$ cat src/rtl/fetch_pkg.sv
// rtl/fetch_pkg.sv - shared types and constants for the instruction fetch unit
//
// Purpose: common widths, the default reset PC, the canonical NOP encoding and
// the {pc, inst} entry type carried through the prefetch queue.
package fetch_pkg;

  localparam int          XLEN             = 32;
  localparam logic [31:0] INST_NOP         = 32'h0000_0013;
  localparam logic [31:0] DEFAULT_RESET_PC = 32'h0000_0000;

  typedef struct packed {
    logic [XLEN-1:0] pc;
    logic [XLEN-1:0] inst;
  } fetch_entry_t;

endpackage

$ cat src/rtl/fetch_fifo.sv
// rtl/fetch_fifo.sv - prefetch queue holding fetched {pc, inst} entries
//
// Purpose: DEPTH-entry synchronous FIFO with a flush that empties it in one edge.
// Ports:
//   clk, rst      clock, asynchronous active-high reset
//   push, wdata   write wdata at the tail
//   pop           drop the head entry
//   flush         empty the queue; overrides push and pop
//   count         occupancy, 0..DEPTH
//   full, empty   occupancy flags
//   head          entry at the read pointer (undefined contents when empty)
module fetch_fifo
  import fetch_pkg::*;
#(
  parameter int DEPTH = 2
) (
  input  logic                   clk,
  input  logic                   rst,
  input  logic                   push,
  input  logic                   pop,
  input  logic                   flush,
  input  fetch_entry_t           wdata,
  output logic [$clog2(DEPTH):0] count,
  output logic                   full,
  output logic                   empty,
  output fetch_entry_t           head
);

  localparam int PTR_W = $clog2(DEPTH);
  localparam int CNT_W = PTR_W + 1;

  fetch_entry_t     mem [DEPTH];
  logic [PTR_W-1:0] wptr;
  logic [PTR_W-1:0] rptr;

  // DEPTH is a power of two, so pointers wrap by natural overflow.
  always_ff @(posedge clk or posedge rst) begin
    if (rst) begin
      wptr  <= '0;
      rptr  <= '0;
      count <= '0;
    end else if (flush) begin
      wptr  <= '0;
      rptr  <= '0;
      count <= '0;
    end else begin
      if (push) wptr <= wptr + PTR_W'(1);
      if (pop)  rptr <= rptr + PTR_W'(1);
      case ({push, pop})
        2'b10:   count <= count + CNT_W'(1);
        2'b01:   count <= count - CNT_W'(1);
        default: count <= count;
      endcase
    end
  end

  // Storage needs no reset: the caller masks head whenever the queue is empty.
  always_ff @(posedge clk) begin
    if (push && !flush) mem[wptr] <= wdata;
  end

  assign head  = mem[rptr];
  assign full  = (count == CNT_W'(DEPTH));
  assign empty = (count == '0);

endmodule

$ cat src/rtl/inst_fetch_unit.sv
// rtl/inst_fetch_unit.sv - PC sequencing, imem request and prefetch queue front end
//
// Purpose: holds the fetch PC, presents its word index to instruction memory,
// queues the returned instruction with its PC and hands entries to decode.
// Ports:
//   clk, rst                    clock, asynchronous active-high reset
//   imem_addr / imem_inst       word index out, combinational instruction back
//   redirect_valid/redirect_pc  execute-side PC change; flushes the queue
//   out_valid/out_ready         decode handshake on the queue head
//   out_inst/out_pc             head entry, forced to 0 while the queue is empty
module inst_fetch_unit
  import fetch_pkg::*;
#(
  parameter logic [31:0] RESET_PC   = DEFAULT_RESET_PC,
  parameter int          FIFO_DEPTH = 2
) (
  input  logic            clk,
  input  logic            rst,
  output logic [XLEN-1:0] imem_addr,
  input  logic [XLEN-1:0] imem_inst,
  input  logic            redirect_valid,
  input  logic [XLEN-1:0] redirect_pc,
  output logic            out_valid,
  input  logic            out_ready,
  output logic [XLEN-1:0] out_inst,
  output logic [XLEN-1:0] out_pc
);

  logic [XLEN-1:0]              fetch_pc;
  logic                         push;
  logic                         pop;
  logic [$clog2(FIFO_DEPTH):0]  fifo_count;
  logic                         fifo_full;
  logic                         fifo_empty;
  fetch_entry_t                 fifo_head;
  fetch_entry_t                 fetch_entry;

  assign pop  = out_valid & out_ready;
  // A pop frees a slot in the same edge, so a full queue still streams.
  assign push = !redirect_valid & (!fifo_full | pop);

  assign imem_addr   = fetch_pc >> 2;
  assign fetch_entry = '{pc: fetch_pc, inst: imem_inst};

  // Word alignment is enforced by masking rather than slicing so every
  // redirect bit is consumed.
  always_ff @(posedge clk or posedge rst) begin
    if (rst) begin
      fetch_pc <= RESET_PC & ~32'h3;
    end else if (redirect_valid) begin
      fetch_pc <= redirect_pc & ~32'h3;
    end else if (push) begin
      fetch_pc <= fetch_pc + 32'd4;
    end
  end

  fetch_fifo #(
    .DEPTH (FIFO_DEPTH)
  ) u_fifo (
    .clk   (clk),
    .rst   (rst),
    .push  (push),
    .pop   (pop),
    .flush (redirect_valid),
    .wdata (fetch_entry),
    .count (fifo_count),
    .full  (fifo_full),
    .empty (fifo_empty),
    .head  (fifo_head)
  );

  assign out_valid = (fifo_count != '0);
  assign out_inst  = fifo_empty ? '0 : fifo_head.inst;
  assign out_pc    = fifo_empty ? '0 : fifo_head.pc;

endmodule
$ cat config.mk
export PLATFORM = asap7
export DESIGN_NAME = inst_fetch_unit
export DESIGN_NICKNAME = d
export VERILOG_FILES = /design/src/rtl/fetch_pkg.sv /design/src/rtl/fetch_fifo.sv /design/src/rtl/inst_fetch_unit.sv
export SDC_FILE = /design/constraint.sdc
export NUM_CORES = 1
export LEC_CHECK = 0
export ABC_AREA = 1
export BUFFER_PORTS_ARGS = -buffer_cell BUFx3_ASAP7_75t_R
export CORE_AREA = 1.5 1.5 18.8 19
export CORNER = BC
export DETAILED_ROUTE_END_ITERATION = 7
export DIE_AREA = 0 0 20.3 20.5
export GPL_TIMING_DRIVEN = 0
export HOLD_SLACK_MARGIN = 5.0
export SLEW_MARGIN = 10
export SYNTH_ARGS = -nofsm -noshare
export SYNTH_HDL_FRONTEND = slang
export SYNTH_SLANG_ARGS = --single-unit
$ cat constraint.sdc
# times in ps, capacitances in fF
create_clock -name clk -period 200 [get_ports clk]
set_input_delay 20 -clock clk [delete_from_list [all_inputs] [get_ports clk]]
set_output_delay 20 -clock clk [all_outputs]
set_load 1 [all_outputs]
==> key figures, run 1 <==
Place
  • Final GP Congestion: 0.539
  • Placement Cell Area: 137 µm²
  • I/O Buffers: between 150 and 200
  • DP HPWL: 2150 µm

Final layout
  • Nets: 1373
  • Share of layout cells above drive strength 1: 0.495
  • Final Core Density: 0.550
  • Area growth, synth to finish: 39.8%
  • Finished layout cell area: roughly 160 µm²
  • Number of fill cells: approximately 1.6k
  • Ant diodes: 0

Global routing
  • First-pass GRT wire length: 4570 µm
  • Vias in the first global route: 8792
  • M4 usage: 0.0267
  • GRT M3 Usage: 0.183
  • Largest net degree at the start of global routing: 35
  • M2 GRT Util: 0.190
  • Most used routing layer: M2
  • Grt total ovfl: 0
  • Total GRT Usage: 0.0872

Run
  • Max-cap violation count: 0

STA
  • Least-Margin Pin Slew: 219 ps
  • Slew Limit Headroom: 0.315
  • Fin. max-slew vios: 0
  • Min Tclk post-route: 224 ps
  • Max Fclk: 4460 MHz
  • Post-route setup slack: -24.2 ps
  • Worst hold slack: 7.08 ps
  • Fin crit share: 1.12
  • Setup violators final: 76
  • Final hold violation count: 0
  • Unrepaired setup endpoints after global routing: yes
  • Worst Skew: 4.70 ps

Floorplan
  • Core Area: approximately 300 µm²
  • Row count: 64
  • Die X: 20.3 µm
  • Starting Density: 0.394
  • DIE HEIGHT: 20.5 µm
  • I/O Pins: 165
  • Die area: approximately 420 µm²

CTS
  • Clock sink total: 158
  • CTS tree: done
  • Worst-path clk slew: 14 ps
  • CTS Buf Count: 17
  • Worst-case clock buffer depth: 2
  • Clock latency on the worst-skew pair: 64 ps
  • Clock root cell: BUFx4
  • H-tree levels: 4

Detailed routing
  • DR iter-0 viols: 157
  • Via Count: 9385
  • Via/cell ratio: 6.49
  • Final wirelength: 3040 µm
  • Final antenna-violating net count: 0
  • WL/cell: between 2 and 2.5 µm
  • Pre-antenna DRT Iters: 5
  • DRC: 0

Power
  • Sequential Power Share: 0.396
  • Psw: 1.31 mW
  • Leakage: 95.4 nW
  • Power share of the combinational group: 0.299
  • VDD IR-drop max: 8.86 mV
  • Clock share of power: 0.306
  • Switching part of the total power: 0.303
  • Power Dens Cells: 26300 mW/mm²
  • Cell Int Power: 3.01 mW

Min path
  • HP Start: imem_inst[3]
  • Hold EP: u_fifo.mem[0][3]
  • Hold-critical path depth: 5
  • Worst hold path class: input pin to register

Logic synthesis
  • Top post-synthesis cells by area: DFFHQNx1 31%, NOR2x1 13%, DFFASRHQNx1 11%, AO21x2 9.5%, AO21x1 7.1%
  • Post-synth top area cell: DFFHQNx1
  • Post-Syn Area: approximately 120 µm²
  • Synth Flop Type: DFFHQNx1
  • Syn Area/Cell: roughly 0.14 µm²
  • Synthesis warning total: 1
  • #FFs+latches synth: 158
  • Synth top area share: 0.308
  • Commonest cells in the netlist: 172 x NOR2x1, 124 x DFFHQNx1, 110 x AO21x2
  • Synth Instances: 854
  • Count leader, synth: NOR2x1
  • Sequential share of the synthesized area: 0.417
  • Yosys cell types: 30
  • Synth async-reset ratio: 0.215

Status
  • Violated checks: negative setup slack
  • Status: finished, violations left

Worst setup path
  • Worst R2R Start: u_fifo.count[0]
  • Worst R2R Path Depth: 10
  • Critical path fanouts, max: 10
  • Critical Path AT: 204 ps
  • Worst setup SP type: register
  • Crit Reg-Reg Endpoint: u_fifo.mem[1][3]
  • Critical path required time: approximately 180 ps
  • Setup Crit Path Kind: register to output port
  • Crit path launch: u_fifo.count[1]
  • R2R Setup Slk: -5 ps
  • Critical path endpoint category: output port
==> power by group through the flow <==
stage          Combinational, mW  Sequential, mW  Clock [mW]
2_1_floorplan              0.841            1.72           0
3_3_place_gp                1.13            1.73           0
3_5_place_dp                1.13            1.73           0
4_1_cts                     1.24            1.70        1.33
5_1_grt                     1.35            1.72        1.37
6_report                    1.29            1.71        1.32
==> cell type report <==
cell class                      count  area [µm²]  area share
Buffer                             55        8.19      0.0498
Clock buffer                       22        5.03      0.0306
Clock inverter                     10        2.07      0.0126
Inverter                           46        2.16      0.0131
Multi-Input combinational cell    589        59.8       0.364
Sequential cell                   158        49.0       0.298
Tap cell                          128        3.73      0.0227
Tie cell                           38        1.66      0.0101
Timing Repair Buffer              400        32.7       0.199
==> state kept, by name (all words and copies together), names as in the netlist <==
| register | cells |
|---|---|
| fetch_pc | 30 |
| u_fifo.count | 2 |
| u_fifo.mem | 124 |
| u_fifo.rptr | 1 |
| u_fifo.wptr | 1 |
==> worst max-delay path by stage <==
stage | to | slack (ps)
floorplan | u_fifo.mem[1][58] | 18
global placement | fetch_pc[24] | 2
detailed placement | fetch_pc[24] | 1
CTS | out_pc[12] | -24
global route | out_pc[8] | -32
finish | out_inst[0] | -24
==> placed cells by master, fill, tap and decap left out, types with 2 or more instances in the layout <==
master,Yosys,layout
AND2x2,13,12
AO221x1,2,2
NAND3x1,3,3
AND3x1,9,8
BUFx6f,13,11
INVx1,43,42
NAND2x2,2,2
AO22x1,16,16
OA21x2,3,3
BUFx2,32,228
DFFASRHQNx1,34,34
INVx5,0,2
BUFx3,0,187
XOR2x2,10,10
BUFx10,0,16
NAND2x1,47,47
BUFx4f,1,10
AO21x2,110,110
TIELOx1,1,4
OA211x2,2,2
AOI22x1,11,11
DFFHQNx1,124,124
NOR2x1,172,155
CKINVDCx6p67,0,3
AO21x1,96,96
TIEHIx1,1,34
NOR2x2,3,20
BUFx12f,13,20
AOI21x1,64,64
INVx6,0,4
BUFx24,0,3
OAI21x1,23,23
INVx3,0,2
==> worst max-delay path, stage by stage, from the launching register on <==
cell	delay (ps)
DFFASRHQNx1	46
AND2x4	23
BUFx3	22
AO21x1	20
AOI21x1	12
BUFx3	15
==> metal layers <==
| layer | vias up | wire [µm] |
|---|---|---|
| M1 | 3703 | - |
| M2 | 5127 | 1180 |
| M3 | 447 | 1520 |
| M4 | 108 | 226 |
| M5 | 0 | 111 |
| M6 | 0 | 0 |
| M7 | - | 0 |
==> repair_timing <==
| action | 4_1_cts | 5_1_grt |
|---|---|---|
| hold buffers | 204 | 14 |
| setup buffers | 4 | 15 |
| pin swaps | 1 | 11 |
| gates resized for setup | 31 | 51 |
| endpoints found under the setup margin | 65 | 189 |
| cloned | 0 | 5 |
| endpoints found under the hold margin | 97 | 19 |
==> logic make-up (layout without fill, tap and decap cells) <==
kind of cell | Yosys count | count (layout) | synth area share
other | 2 | 38 | 0.000744
DFF | 158 | 158 | 0.417
buffers and inverters | 105 | 533 | 0.0835
AOI/OAI and AO/OA | 327 | 327 | 0.292
and+or+nand+nor | 251 | 251 | 0.192
xor gates and xnor gates | 11 | 11 | 0.0151
==> through the flow <==
stage | setup slack [ps] | power (mW) | setup TNS, ps | cells
2_1_floorplan | 17.7 | 2.56 | 0 | 890
3_3_place_gp | 1.95 | 2.86 | 0 | 1176
3_5_place_dp | 1.27 | 2.87 | 0 | 1176
4_1_cts | -24.0 | 4.27 | -1300 | 1416
5_1_grt | -31.6 | 4.44 | -1919 | 1446
6_report | -24.2 | 4.32 | -1279 | 1446
No activity file was read; power rests on OpenSTA's default activity.
==> inputs of run 2 (changes only) <==
- CORE_AREA: 1.5 1.5 18.8 19 -> 1.5 1.5 16.1 16.3
- DIE_AREA: 0 0 20.3 20.5 -> 0 0 17.6 17.8
- PLACE_DENSITY: unset -> 0.81
==> key figures, run 2 (synthesis results as in run 1) <==
Place
  • Placed insts: 1156
  • Pre-CTS WS: 4.53 ps
  • Final GP Congestion: 0.552
  • I/O Buffers: 158
  • DP HPWL: 2000 µm

Final layout
  • Area of the multi-input gates: 58.7 µm²
  • Commonest non-fill, non-tap cells in the layout: 223 x BUFx2, 180 x BUFx3, 172 x NOR2x1
  • Nets: 1373
  • Number of fill cells: roughly 900
  • Post-Layout Cell Count: 1426
  • Largest regs: u_fifo.mem x124, fetch_pc x30, u_fifo.count x2
  • Area growth, synth to finish: 38.6%
  • Share of layout cells above drive strength 1: 0.481
  • Seq. cell area: around 50 µm²
  • Ant diodes: 0
  • Commonest non-fill, non-tap cell in the layout: BUFx2
  • Max reg flops: between 100 and 150
  • Most flop-heavy register: u_fifo.mem

Floorplan
  • Die area: 313 µm²
  • I/O Pins: 165
  • Core Area: 213 µm²
  • Row count: 54
  • Starting Density: 0.553
  • Die X: 17.6 µm
  • DIE HEIGHT: 17.8 µm

Run
  • Max-cap violation count: 0

Detailed routing
  • Final antenna-violating net count: 0
  • DR iter-0 viols: 116
  • Final wirelength: 3100 µm
  • Via Count: 9744
  • Pre-antenna DRT Iters: 4
  • WL/cell: ~2.2 µm
  • Via/cell ratio: 6.83
  • DRC: 0

CTS
  • Worst-case clock buffer depth: 2
  • Worst-path clk slew: approximately 15 ps
  • H-tree levels: 4
  • CTS tree: done
  • Clock latency on the worst-skew pair: 64 ps
  • Clock sink total: 158
  • Clock root cell: BUFx4
  • CTS Buf Count: 17

Worst setup path
  • R2R Setup Slk: ~1.1 ps
  • Critical path endpoint category: output port
  • Crit Reg-Reg Endpoint: u_fifo.mem[0][16]
  • Critical path required time: ~180 ps
  • Critical path fanouts, max: 10
  • Worst setup SP type: register
  • Critical Path AT: 203 ps
  • Worst R2R Start: u_fifo.count[0]
  • Worst R2R Path Depth: 10
  • Setup Crit Path Kind: register to output port

STA
  • Fin. max-slew vios: 0
  • Final hold violation count: 0
  • Setup violators final: 62
  • Min Tclk post-route: 223 ps
  • Fin crit share: 1.12
  • Fin Setup TNS: -1163 ps
  • Slew Limit Headroom: 0.332
  • Worst Skew: 5.12 ps
  • Post-route setup slack: -23.3 ps
  • Max Fclk: 4480 MHz
  • Least-Margin Pin Slew: 214 ps
  • Unrepaired setup endpoints after global routing: yes

Global routing
  • Largest net degree at the start of global routing: 35
  • Total GRT Usage: 0.116
  • Grt total ovfl: 0
  • First-pass GRT wire length: 4660 µm
  • Vias in the first global route: 9073

Power
  • VDD IR-drop max: 9.82 mV
  • Psw: around 1.3 mW
  • Pwr Total: 4.16 mW
  • Clock share of power: 0.277
  • Cell Int Power: 2.85 mW
  • Switching part of the total power: 0.315
  • Leakage: 94.2 nW
  • Sequential Power Share: 0.409
  • Power Dens Cells: 25600 mW/mm²
  • Power share of the combinational group: 0.315

Min path
  • HP Start: imem_inst[12]
  • Hold-critical path depth: 5
  • Hold EP: u_fifo.mem[1][12]
  • Worst hold path class: input pin to register

Status
  • Status: finished, violations left
  • Violated checks: negative setup slack
==> run 2: power by group through the flow <==
stage / Clock [mW] / Combinational [mW] / Sequential (mW)
6_report: 1.15 / 1.31 / 1.70
5_1_grt: 1.19 / 1.36 / 1.72
4_1_cts: 1.15 / 1.25 / 1.70
3_5_place_dp: 0 / 1.12 / 1.73
3_3_place_gp: 0 / 1.12 / 1.73
2_1_floorplan: 0 / 0.841 / 1.72
==> run 2: worst max-delay path by stage <==
stage                    start                end  slack [ps]  depth (start not counted)
3_5_place_dp       fetch_pc[3]       fetch_pc[24]           5                          6
5_1_grt        u_fifo.count[1]       out_inst[10]         -28                          5
2_1_floorplan  u_fifo.count[0]  u_fifo.mem[1][58]          18                          8
6_report       u_fifo.count[1]       out_inst[10]         -23                          5
4_1_cts        u_fifo.count[0]         out_pc[10]         -21                          5
3_3_place_gp   u_fifo.count[1]  u_fifo.mem[0][39]           5                          7
==> run 2: critical path: stages, from the launching register on <==
cell	delay, ps
DFFASRHQNx1	46
AND2x4	24
BUFx4f	21
AO21x1	20
AOI21x1	11
BUFx3	15
==> run 2: metrics by stage <==
step           hold WS (ps)  area (µm²)   util
6_report               6.79         163  0.766
2_1_floorplan          21.4         119      -
5_1_grt                5.06         163  0.766
3_5_place_dp           34.2         136  0.640
3_3_place_gp           33.9         136  0.640
4_1_cts                5.10         159  0.750
==> run 2: timing repair <==
item / CTS / global route
gates resized for setup: 52 / 28
hold endpoints to repair: 97 / 4
setup buffers: 3 / 19
pin swaps: 1 / 6
endpoints found under the setup margin: 63 / 179
hold buffers: 210 / 3
cloned: 0 / 6
==> run 2: area by class of cell <==
| class | count | share of cell area |
|---|---|---|
| plain buffers | 56 | 0.0563 |
| well taps | 108 | 0.0193 |
| flip-flops and latches | 158 | 0.301 |
| tie cells | 38 | 0.0102 |
| inverters | 46 | 0.0134 |
| repair buffers | 399 | 0.199 |
| clock buffers | 19 | 0.0238 |
| multi-input cells | 589 | 0.360 |
| clock inverters | 13 | 0.0163 |
==> run 2: layer usage <==
metal | routed length (µm) | up-vias | part of all wire | global-route usage
M3 | 1610 | 681 | 0.52 | 0.246
M2 | 1030 | 5230 | 0.33 | 0.249
M6 | 0 | 0 | 0 | 0
M5 | 119 | 0 | 0.038 | 0.0342
M1 | - | 3702 | - | -
M7 | 0 | - | 0 | 0
M4 | 336 | 131 | 0.11 | 0.0313
